## config.mk

```make
export PLATFORM = asap7
export DESIGN_NAME = adder_bist_flat
export DESIGN_NICKNAME = d
export VERILOG_FILES = /design/src/rtl/adder_bist_if.sv /design/src/rtl/adder_bist.sv /design/src/flat_wrapper.sv
export SDC_FILE = /design/constraint.sdc
export NUM_CORES = 1
export LEC_CHECK = 0
export ABC_AREA = 1
export BUFFER_PORTS_ARGS = -buffer_cell BUFx2_ASAP7_75t_R
export CELL_PAD_IN_SITES_DETAIL_PLACEMENT = 1
export CELL_PAD_IN_SITES_GLOBAL_PLACEMENT = 1
export CORE_UTILIZATION = 35
export CORNER = WC
export CTS_CLUSTER_DIAMETER = 40
export DETAILED_ROUTE_END_ITERATION = 16
export PLACE_DENSITY_LB_ADDON = 0.15
export SYNTH_ARGS = -nofsm -noshare
export SYNTH_HDL_FRONTEND = slang
export SYNTH_SLANG_ARGS = --single-unit
```

## constraint.sdc

```tcl
# times in ps, capacitances in fF
create_clock -name clk -period 1150 [get_ports clk]
set_input_delay 230 -clock clk [delete_from_list [all_inputs] [get_ports clk]]
set_output_delay 230 -clock clk [all_outputs]
set_load 5 [all_outputs]
```

## src/rtl/adder_bist_if.sv

```systemverilog
// adder_bist_if: operand/result bus between the BIST sequencer and the adder under test.
interface adder_bist_if #(parameter int WIDTH = 4);
  logic [WIDTH-1:0] dut_a, dut_b, dut_sum;
  logic dut_cin, dut_cout;
  modport master(output dut_a, dut_b, dut_cin, input dut_sum, dut_cout);
  modport slave(input dut_a, dut_b, dut_cin, output dut_sum, dut_cout);
endinterface

```

## src/rtl/adder_bist.sv

```systemverilog
// adder_bist: sweeps every {a, b, cin} through an adder, counts mismatches, latches the first failing vector.
module adder_bist #(
  parameter int WIDTH  = 4,
  parameter int SETTLE = 2
) (
  input  logic                 clk,
  input  logic                 rst,
  input  logic                 start,
  adder_bist_if.master         bus,
  output logic                 busy,
  output logic                 done,
  output logic                 pass,
  output logic [15:0]          err_count,
  output logic                 fail_valid,
  output logic [2*WIDTH:0]     first_fail_vec
);
  localparam int VW = 2*WIDTH+1;
  localparam int EW = WIDTH+1;
  localparam int CW = SETTLE > 1 ? $clog2(SETTLE) : 1;
  typedef enum logic [1:0] {S_IDLE, S_SETTLE, S_CHECK, S_DONE} state_t;
  state_t        state_q;
  logic [VW-1:0] vec_q, ffv_q;
  logic [CW-1:0] cnt_q;
  logic [15:0]   err_q, err_d;
  logic          fv_q, busy_q, done_q, pass_q;
  logic [EW-1:0] exp_w;
  logic          mism, last;
  always_comb begin
    exp_w = {1'b0, vec_q[VW-1:WIDTH+1]} + {1'b0, vec_q[WIDTH:1]} + EW'(vec_q[0]);
    mism  = exp_w != {bus.dut_cout, bus.dut_sum};
    err_d = (mism && err_q != 16'hFFFF) ? err_q + 16'd1 : err_q;
    last  = &vec_q;
  end
  assign bus.dut_a      = vec_q[VW-1:WIDTH+1];
  assign bus.dut_b      = vec_q[WIDTH:1];
  assign bus.dut_cin    = vec_q[0];
  assign busy           = busy_q;
  assign done           = done_q;
  assign pass           = pass_q;
  assign err_count      = err_q;
  assign fail_valid     = fv_q;
  assign first_fail_vec = ffv_q;
  always_ff @(posedge clk or posedge rst) begin
    if (rst) begin
      state_q <= S_IDLE;
      vec_q   <= '0;
      ffv_q   <= '0;
      cnt_q   <= '0;
      err_q   <= '0;
      fv_q    <= 1'b0;
      busy_q  <= 1'b0;
      done_q  <= 1'b0;
      pass_q  <= 1'b0;
    end else begin
      case (state_q)
        S_IDLE, S_DONE: if (start) begin
          state_q <= S_SETTLE;
          vec_q   <= '0;
          ffv_q   <= '0;
          err_q   <= '0;
          fv_q    <= 1'b0;
          cnt_q   <= CW'(SETTLE-1);
          busy_q  <= 1'b1;
          done_q  <= 1'b0;
          pass_q  <= 1'b0;
        end
        S_SETTLE: begin
          cnt_q <= cnt_q - 1'b1;
          if (cnt_q == '0) state_q <= S_CHECK;
        end
        S_CHECK: begin
          err_q <= err_d;
          if (mism && !fv_q) begin
            fv_q  <= 1'b1;
            ffv_q <= vec_q;
          end
          // pass uses the post-update count so the last vector's verdict is included
          if (last) begin
            state_q <= S_DONE;
            busy_q  <= 1'b0;
            done_q  <= 1'b1;
            pass_q  <= err_d == 16'd0;
          end else begin
            vec_q   <= vec_q + 1'b1;
            cnt_q   <= CW'(SETTLE-1);
            state_q <= S_SETTLE;
          end
        end
        default: state_q <= S_IDLE;
      endcase
    end
  end
  sat_hold: assert property (@(posedge clk) disable iff (rst)
    (state_q == S_CHECK && err_q == 16'hFFFF) |=> err_q == 16'hFFFF);
endmodule

```

## src/flat_wrapper.sv

```systemverilog
// flat-port wrapper written by rule: the top's interface ports become plain ports
module adder_bist_flat 
#(
  parameter int WIDTH  = 4,
  parameter int SETTLE = 2
)
  (clk, rst, start, busy, done, pass, err_count, fail_valid, first_fail_vec, bus_dut_a, bus_dut_b, bus_dut_cin, bus_dut_sum, bus_dut_cout);
  adder_bist_if #(.WIDTH(WIDTH)) bus_i ();
  input  logic clk;
  input  logic rst;
  input  logic start;
  output logic busy;
  output logic done;
  output logic pass;
  output logic [15:0] err_count;
  output logic fail_valid;
  output logic [2*WIDTH:0] first_fail_vec;
  output wire logic [$bits(bus_i.dut_a)-1:0] bus_dut_a;
  output wire logic [$bits(bus_i.dut_b)-1:0] bus_dut_b;
  output wire logic [$bits(bus_i.dut_cin)-1:0] bus_dut_cin;
  input wire logic [$bits(bus_i.dut_sum)-1:0] bus_dut_sum;
  input wire logic [$bits(bus_i.dut_cout)-1:0] bus_dut_cout;
  assign bus_dut_a = bus_i.dut_a;
  assign bus_dut_b = bus_i.dut_b;
  assign bus_dut_cin = bus_i.dut_cin;
  assign bus_i.dut_sum = bus_dut_sum;
  assign bus_i.dut_cout = bus_dut_cout;
  adder_bist #(.WIDTH(WIDTH), .SETTLE(SETTLE)) u_core (.clk(clk), .rst(rst), .start(start), .bus(bus_i), .busy(busy), .done(done), .pass(pass), .err_count(err_count), .fail_valid(fail_valid), .first_fail_vec(first_fail_vec));
endmodule
```

## asap7_excerpts/config.mk

```make
# From asap7/config.mk (excerpt)
# The design's config.mk overrides what is set with ?=.
export DONT_USE_CELLS          = *x1p*_ASAP7* *xp*_ASAP7*
export DONT_USE_CELLS          += SDF* ICG*
export MIN_ROUTING_LAYER       ?= M2
export MIN_CLK_ROUTING_LAYER   ?= M4
export MAX_ROUTING_LAYER       ?= M7
```

## asap7_excerpts/tech.lef

```lef
# From asap7/lef/asap7_tech_1x_201209.lef (excerpt)
LAYER M1
  TYPE ROUTING ;
  DIRECTION VERTICAL ;
  PITCH 0.036 ;
  WIDTH 0.018 ;
END M1
LAYER M2
  TYPE ROUTING ;
  DIRECTION HORIZONTAL ;
  WIDTH 0.018 ;
  PITCH 0.045 0.036 ;
END M2
LAYER M3
  TYPE ROUTING ;
  DIRECTION VERTICAL ;
  PITCH 0.036 ;
  WIDTH 0.018 ;
END M3
LAYER M4
  TYPE ROUTING ;
  DIRECTION HORIZONTAL ;
  PITCH 0.048 ;
  WIDTH 0.024 ;
END M4
LAYER M5
  TYPE ROUTING ;
  DIRECTION VERTICAL ;
  PITCH 0.048 ;
  WIDTH 0.024 ;
END M5
LAYER M6
  TYPE ROUTING ;
  DIRECTION HORIZONTAL ;
  PITCH 0.064 ;
  WIDTH 0.032 ;
END M6
LAYER M7
  TYPE ROUTING ;
  DIRECTION VERTICAL ;
  PITCH 0.064 ;
  WIDTH 0.032 ;
  TYPE ROUTING ;
  DIRECTION VERTICAL ;
END M7
# From asap7/lef/asap7sc7p5t_28_R_1x_220121a.lef (excerpt)
SITE asap7sc7p5t
  CLASS CORE ;
  SIZE 0.054 BY 0.270 ;
END asap7sc7p5t
```

## asap7_excerpts/setRC.tcl

```tcl
# From asap7/setRC.tcl (excerpt)
# kohm/um and fF/um, for estimates until the routed wires are extracted.
set_layer_rc -layer M2 -resistance 4.62311E-02 -capacitance 1.84542E-01
set_layer_rc -layer M3 -resistance 3.63251E-02 -capacitance 1.53955E-01
set_layer_rc -layer M4 -resistance 2.03083E-02 -capacitance 1.89434E-01
set_layer_rc -layer M5 -resistance 1.93005E-02 -capacitance 1.71593E-01
set_layer_rc -layer M6 -resistance 1.18619E-02 -capacitance 1.76146E-01
set_layer_rc -layer M7 -resistance 1.25311E-02 -capacitance 1.47030E-01
set_wire_rc -signal -resistance 3.23151E-02 -capacitance 1.73323E-01
set_wire_rc -clock -resistance 5.13971E-02 -capacitance 1.44549E-01
```

## asap7_excerpts/cells.lib

```liberty
/* An excerpt, not the whole library; the values are those that the flow read. It holds, for a
   selection of cell families, the type with the most total area after synthesis. It also covers
   part of the worst setup path after layout. Delay tables are given for some arcs of that path, cut
   to the rows and columns near its slews and loads. Of an arc's conditions, only those that set its
   delay on the path are kept. Units and nominal conditions, the same in each file, are given once.
   Other cells, attributes and tables are omitted. */
/* asap7/lib/NLDM/asap7sc7p5t_AO_RVT_SS_nldm_211120.lib.gz */
library (asap7sc7p5t_AO_RVT_SS_nldm_211120) {
  delay_model : table_lookup;
  capacitive_load_unit (1,ff);
  leakage_power_unit : "1pW";
  time_unit : "1ps";
  voltage_unit : "1V";
  input_threshold_pct_fall : 50;
  input_threshold_pct_rise : 50;
  nom_temperature : 100;
  nom_voltage : 0.63;
  output_threshold_pct_fall : 50;
  output_threshold_pct_rise : 50;
  slew_lower_threshold_pct_fall : 10;
  slew_lower_threshold_pct_rise : 10;
  slew_upper_threshold_pct_fall : 90;
  slew_upper_threshold_pct_rise : 90;
  operating_conditions (PVT_0P63V_100C) {
    process : 1;
    temperature : 100;
    voltage : 0.63;
  }
  lu_table_template (delay_template_7x7_x1) {
    variable_1 : input_net_transition;
    variable_2 : total_output_net_capacitance;
  }
  cell (AOI21x1_ASAP7_75t_R) {
    area : 0.11664;
    pin (Y) {
      direction : output;
      function : "(!A1 * !B) + (!A2 * !B)";
      max_capacitance : 23.04;
      timing () {
        related_pin : "B";
        timing_sense : negative_unate;
        timing_type : combinational;
        when : "(A1 * !A2)";
        cell_rise (delay_template_7x7_x1) {
          index_1 ("10, 20, 40, 80");
          index_2 ("1.44, 2.88");
          values ( \
            "21.2389, 30.6509", \
            "24.1901, 33.5064", \
            "30.3571, 39.7861", \
            "38.696, 51.1951" \
          );
        }
      }
    }
    pin (A1) {
      direction : input;
      capacitance : 1.02945;
    }
    pin (A2) {
      direction : input;
      capacitance : 0.885352;
    }
    pin (B) {
      direction : input;
      capacitance : 1.06635;
    }
  }
}
/* asap7/lib/NLDM/asap7sc7p5t_INVBUF_RVT_SS_nldm_220122.lib.gz */
library (asap7sc7p5t_INVBUF_RVT_SS_nldm_211120) {
  lu_table_template (delay_template_7x7_x1) {
    variable_1 : input_net_transition;
    variable_2 : total_output_net_capacitance;
  }
  cell (INVx3_ASAP7_75t_R) {
    area : 0.0729;
    pin (Y) {
      direction : output;
      function : "!A";
      max_capacitance : 92.16;
      timing () {
        related_pin : "A";
        timing_sense : negative_unate;
        timing_type : combinational;
        cell_fall (delay_template_7x7_x1) {
          index_1 ("40, 80, 160");
          index_2 ("1.44, 2.88");
          values ( \
            "14.9617, 19.5175", \
            "19.9924, 26.2912", \
            "26.8484, 35.6306" \
          );
        }
      }
    }
    pin (A) {
      direction : input;
      capacitance : 1.64217;
    }
  }
}
/* asap7/lib/NLDM/asap7sc7p5t_SEQ_RVT_SS_nldm_220123.lib */
library (asap7sc7p5t_SEQ_RVT_SS_nldm_220123) {
  lu_table_template (delay_template_7x7) {
    variable_1 : input_net_transition;
    variable_2 : total_output_net_capacitance;
  }
  cell (DFFASRHQNx1_ASAP7_75t_R) {
    area : 0.37908;
    leakage_power () {
      value : 4004.39;
    }
    pin (QN) {
      direction : output;
      function : "IQN";
      max_capacitance : 46.08;
      timing () {
        related_pin : "CLK";
        timing_sense : non_unate;
        timing_type : rising_edge;
        cell_fall (delay_template_7x7) {
          index_1 ("40, 80, 160");
          index_2 ("1.44, 2.88, 5.76");
          values ( \
            "102.134, 116.347, 136.878", \
            "113.186, 127.4, 147.952", \
            "128.851, 143.06, 163.615" \
          );
        }
      }
    }
    pin (CLK) {
      direction : input;
      capacitance : 0.433982;
    }
    pin (D) {
      direction : input;
      capacitance : 0.527811;
    }
    pin (RESETN) {
      direction : input;
      capacitance : 0.704025;
    }
    pin (SETN) {
      direction : input;
      capacitance : 1.02641;
    }
    ff (IQN,IQNN) {
      clear : "!SETN";
      clocked_on : "CLK";
      next_state : "!D";
      preset : "!RESETN";
    }
  }
}
/* asap7/lib/NLDM/asap7sc7p5t_SIMPLE_RVT_SS_nldm_211120.lib.gz */
library (asap7sc7p5t_SIMPLE_RVT_SS_nldm_211120) {
  lu_table_template (delay_template_7x7_x1) {
    variable_1 : input_net_transition;
    variable_2 : total_output_net_capacitance;
  }
  cell (FAx1_ASAP7_75t_R) {
    area : 0.20412;
    pin (CON) {
      direction : output;
      function : "(!A * !B) + (!A * !CI) + (!B * !CI)";
      max_capacitance : 46.08;
      timing () {
        related_pin : "CI";
        timing_sense : negative_unate;
        timing_type : combinational;
        when : "(!A * B)";
        cell_rise (delay_template_7x7_x1) {
          index_1 ("80, 160");
          index_2 ("2.88, 5.76");
          values ( \
            "78.7871, 115.905", \
            "102.234, 142.413" \
          );
        }
      }
    }
    pin (SN) {
      direction : output;
      function : "(A * B * !CI) + (A * !B * CI) + (!A * B * CI) + (!A * !B * !CI)";
      max_capacitance : 46.08;
    }
    pin (A) {
      direction : input;
      capacitance : 1.68142;
    }
    pin (B) {
      direction : input;
      capacitance : 1.83977;
    }
    pin (CI) {
      direction : input;
      capacitance : 1.3961;
    }
  }
  cell (NOR2x1_ASAP7_75t_R) {
    area : 0.08748;
    leakage_power () {
      value : 1352.53;
    }
    pin (Y) {
      direction : output;
      function : "(!A * !B)";
      max_capacitance : 46.08;
      timing () {
        related_pin : "A";
        timing_sense : negative_unate;
        timing_type : combinational;
        cell_rise (delay_template_7x7_x1) {
          index_1 ("20, 40, 80");
          index_2 ("0.72, 1.44");
          values ( \
            "18.4022, 23.1218", \
            "22.2957, 27.9085", \
            "26.8562, 33.9783" \
          );
        }
      }
    }
    pin (A) {
      direction : input;
      capacitance : 0.940205;
    }
    pin (B) {
      direction : input;
      capacitance : 0.955654;
    }
  }
  cell (XOR2x2_ASAP7_75t_R) {
    area : 0.16038;
    leakage_power () {
      value : 3291.53;
    }
    pin (Y) {
      direction : output;
      function : "(A * !B) + (!A * B)";
      max_capacitance : 92.16;
    }
    pin (A) {
      direction : input;
      capacitance : 0.847255;
    }
    pin (B) {
      direction : input;
      capacitance : 0.901156;
    }
  }
}
```

**The excerpt's cells in the synthesized netlist**

Instances and area:

| cell | number | total area (µm²) |
|---|---|---|
| DFFASRHQNx1 | 41 | 15.542 |
| NOR2x1 | 34 | 2.974 |
| XOR2x2 | 18 | 2.887 |
| AOI21x1 | 12 | 1.400 |
| FAx1 | 2 | 0.408 |
| INVx3 | 1 | 0.073 |
| other types (25) | 218 | 18.604 |
| all cells | 326 | 41.888 |

**Slew, load and delay along the final worst setup path**

Loads are pin plus wire capacitance. Wire resistance can move a delay away from a plain table lookup.

- Path kind: flip-flop to flip-flop
- Launch clock arrival: 82.1 ps

Arc by arc:

| cell | timing arc | edges | input wire delay (ps) | input slew (ps) | output load (fF) | arc delay (ps) | output arrival (ps) |
|---|---|---|---|---|---|---|---|
| DFFASRHQNx1 | CLK -> QN | rise -> fall | 0.0 | 40.5 | 2.37 | 111.4 | 193.5 |
| INVx1 | A -> Y | fall -> rise | 0.1 | 55.4 | 5.09 | 56.5 | 250.1 |
| FAx1 | A -> CON | rise -> fall | 0.6 | 84.7 | 3.85 | 70.2 | 320.8 |
| FAx1 | CI -> CON | fall -> rise | 0.4 | 100.1 | 4.97 | 112.0 | 433.3 |
| INVx1 | A -> Y | rise -> fall | 0.4 | 179.0 | 5.38 | 84.9 | 518.5 |
| OAI21x1 | A1 -> Y | fall -> rise | 0.4 | 97.7 | 0.99 | 36.7 | 555.6 |
| NAND2x1 | B -> Y | rise -> fall | 0.1 | 44.9 | 0.87 | 19.3 | 575.0 |
| XNOR2x2 | B -> Y | fall -> rise | 0.1 | 20.9 | 9.40 | 73.1 | 648.2 |
| INVx3 | A -> Y | rise -> fall | 0.6 | 77.6 | 2.87 | 25.7 | 674.5 |
| AOI21x1 | A1 -> Y | fall -> rise | 0.2 | 27.9 | 7.45 | 62.8 | 737.5 |
| NOR2x1 | B -> Y | rise -> fall | 1.4 | 119.8 | 1.19 | 38.7 | 777.6 |
| AOI21x1 | B -> Y | fall -> rise | 0.1 | 38.9 | 2.10 | 34.3 | 812.0 |
| NAND2x1 | B -> Y | rise -> fall | 0.1 | 50.9 | 1.04 | 21.4 | 833.6 |
| NOR2x1 | A -> Y | fall -> rise | 0.1 | 23.6 | 1.03 | 21.2 | 854.9 |
| NAND2x1 | B -> Y | rise -> fall | 0.1 | 23.1 | 1.12 | 16.4 | 871.3 |
| OAI21x1 | A1 -> Y | fall -> rise | 0.1 | 17.9 | 0.69 | 18.7 | 890.1 |

- Data arrival time: 890.2 ps
- Data required time: 1,203.6 ps
- Path slack: 313.4 ps

==> qor.csv <==
stage,metric,value,unit
timing,rsz0062_at_grt,no,
power_and_ir_drop,p_clk_frac,0.170,
drt,drt_wl_total,919,um
timing,finalHoldViolCount,0,
worst_setup_path,critical_path_peak_fanout,8,
floorplanning,die_y,12.94,um
timing,fin_skew,6.836,ps
synthesis,async_flop_share,1.000,
layout,layout-drive-gt1-share,0.2494,
power_and_ir_drop,internal-power,61.86,uW
outcome,status,completed,
grt,grt_start_max_net_pins,25,
power_and_ir_drop,switchingPower,62.58,uW
drt,drtAntennaViolNets,0,
layout,diodes,0,
floorplanning,rows,40,
place,place_hpwl,716.4,um
worst_setup_path,crit_start,u_core.vec_q[0],
synthesis,synth_fa_ha_area_frac,0.009746,
synthesis,synth_cells,326,
synthesis,ys_seq_area_frac,0.3710,
grt,grt.overflow.total,0,
synthesis,synth_warnings,1,
power_and_ir_drop,p_leak,0.5346,uW
layout,final_util,0.4171,
floorplanning,dieWidth,12.94,um
synthesis,ys.flop_type,DFFASRHQNx1,
grt,grt_usage,0.07079,
job,max_cap_violations,0,
clocking,cts-root-buf,BUFx4,
clocking,cts_hold_buf,0,
worst_setup_path,worstPathArrival,890,ps
timing,finalSetupViolCount,0,
synthesis,yosysTopAreaCellShare,0.3710,
power_and_ir_drop,powerDensity,2544,nW/um^2
min_path,min_to,u_core.err_count[2],
drt,drtIter0Drc,70,
clocking,cts_tree,done,
clocking,postCtsResizedCells,0,
place,post-place-cells,481,
worst_setup_path,rr_startpoint,u_core.vec_q[0],
timing,report.final.slew_viol_count,0,
drt,routedWlPerCell,1.879,um
timing,maxSlewHeadroom,0.3619,
drt,drc,0,
floorplanning,dieArea,167.4,sq um
timing,max_freq,1195,MHz
synthesis,synth_comb_area_leader,simple AND/OR/NAND/NOR gates,
worst_setup_path,r2r_cells,15,
timing,period_share,0.7274,
synthesis,yosys-top-cells-count,"INVx1, DFFASRHQNx1, NOR2x1",
worst_setup_path,crit_required,1204,ps
synthesis,synth_compound_area_frac,0.2029,
power_and_ir_drop,vdd_ir_drop_max,962.4,uV
synthesis,syn_area,41.89,sq um
synthesis,syn_area_per_cell,0.1285,sq um
clocking,clock_latency,84,ps
min_path,min_path_cells,1,
clocking,clockBufferDepth,2,
synthesis,synth.ff_latch_count,41,
drt,via_count,2996,
floorplanning,io_pins,46,
worst_setup_path,startpoint_type,flop,
min_path,holdCritStartpoint,u_core.err_count[2],
worst_setup_path,r2r_slack,313,ps
grt,grt_first_pass_wirelength,1.507,mm
floorplanning,core,117.8,sq um
clocking,numCtsBuffers,5,
timing,tns,0,ps
power_and_ir_drop,swShare,0.5007,
layout,fin_cells,489,
power_and_ir_drop,p_comb_frac,0.548,
clocking,cts_setup_buffers,0,
place,gp_congestion,0.5219,
timing,period_minus_slack,836.6,ps
clocking,cts.htree.levels,2,
synthesis,synth_top_cell_by_area,DFFASRHQNx1,
floorplanning,start_util,0.3556,
synthesis,synth-simple-area-share,0.2336,
synthesis,synth.most_common_cell,INVx1,
worst_setup_path,r2r-end,u_core.pass,
min_path,hold_path.class,reg -> reg,
layout,final_nets,418,
layout,area_growth,17.30,%
worst_setup_path,end_kind,flop,
synthesis,ys_types,31,
clocking,path_clk_slew,41,ps
drt,dr.pass1.iters,2,
clocking,clkSinkCount,41,
layout,fillCellCount,807,
power_and_ir_drop,seq_power_share,0.282,
timing,hold_slack,87.08,ps
synthesis,yosys.area_share.xor_xnor,0.08075,
worst_setup_path,crit_type,reg -> reg,
synthesis,synth.area.top_cells,"DFFASRHQNx1, NOR2x1, XOR2x2",
drt,via_per_inst,6.127,
grt,grt_pass1_vias,2910,
timing,worstMarginPinSlew,204.2,ps
place,io_buffer_count,45,
## cell type report
cell class / instances / area [sq um] / area share
multi-input combinational: 205 / 22.07 / 0.4493
sequential: 41 / 15.54 / 0.3163
timing repair buffer: 48 / 3.499 / 0.07122
inverter: 66 / 3.033 / 0.06172
tap: 80 / 2.333 / 0.04748
tie: 41 / 1.793 / 0.03650
clock buffer: 6 / 0.7144 / 0.01454
clock inverter: 2 / 0.1458 / 0.002967
## placed cells by master (no fill, tap or decap), drive strengths merged, types with 2 or more instances in the layout
| cell type | n |
|---|---|
| AND2 | 10 |
| AND3 | 17 |
| AND4 | 2 |
| AO21 | 18 |
| AO32 | 8 |
| AOI21 | 12 |
| BUF | 54 |
| DFFASRHQN | 41 |
| FA | 2 |
| INV | 68 |
| NAND2 | 33 |
| NAND3 | 3 |
| NOR2 | 36 |
| OA21 | 4 |
| OAI21 | 20 |
| OAI22 | 11 |
| OR3 | 5 |
| TIEHI | 41 |
| XNOR2 | 3 |
| XOR2 | 18 |
## cell families (layout without fill, tap and decap cells)
| kind of cell | after synthesis | after routing |
|---|---|---|
| AO/OA/AOI/OAI | 75 | 75 |
| XOR/XNOR | 21 | 21 |
| adder cells (fa/ha/maj) | 2 | 2 |
| buffers and inverters | 79 | 122 |
| flip-flops | 41 | 41 |
| other | 1 | 41 |
| AND/OR/NAND/NOR | 107 | 107 |
## worst max-delay path by stage
stage / slack, ps / endpoint / depth (start not counted)
after floorplan: 333 / u_core.pass / 15
after global placement: 335 / u_core.pass / 15
after detailed placement: 321 / u_core.pass / 15
after CTS: 313 / u_core.pass / 15
after global routing: 271 / u_core.pass / 15
final: 313 / u_core.pass / 15
## sequential cells by signal (all words and copies together) (netlist names)
register and count:
u_core.busy 1, u_core.cnt_q 1, u_core.done 1, u_core.err_count 16, u_core.fail_valid 1, u_core.first_fail_vec 9
u_core.pass 1, u_core.state_q 2, u_core.vec_q 9
## per-stage QoR
stage | total power [uW] | instance area, sq um | worst slack, ps
floorplan | 92.08 | 43.64 | 333.2
global placement | 104.6 | 48.27 | 334.9
detailed placement | 105.0 | 48.27 | 320.7
CTS | 126.5 | 49.13 | 312.6
global route | 131.3 | 49.13 | 270.6
finish | 125.0 | 49.13 | 313.4
## worst max-delay path, cell delays in order, from the launching register on
cell and delay (ps):
DFFASRHQNx1 111, INVx1 56, FAx1 70, FAx1 112, INVx1 85, OAI21x1 37, NAND2x1 19, XNOR2x2 73
INVx3 26, AOI21x1 63, NOR2x1 39, AOI21x1 34, NAND2x1 21, NOR2x1 21, NAND2x1 16, OAI21x1 19
## power groups by stage
stage | logic [uW] | registers (uW) | clock network, uW
4_1_cts | 69.3 | 35.3 | 21.9
3_3_place_gp | 68.8 | 35.9 | 0
3_5_place_dp | 69.0 | 36.0 | 0
5_1_grt | 72.7 | 35.7 | 22.9
6_report | 68.5 | 35.2 | 21.3
2_1_floorplan | 57.2 | 34.8 | 0
## per-layer routing
| layer | wire length, um | global-route usage |
|---|---|---|
| M7 | 0 | 0 |
| M6 | 0 | 0 |
| M5 | 27 | 0.01829 |
| M4 | 48 | 0.01914 |
| M3 | 413 | 0.1322 |
| M2 | 429 | 0.1786 |
No activity file was read; power rests on OpenSTA's default activity.
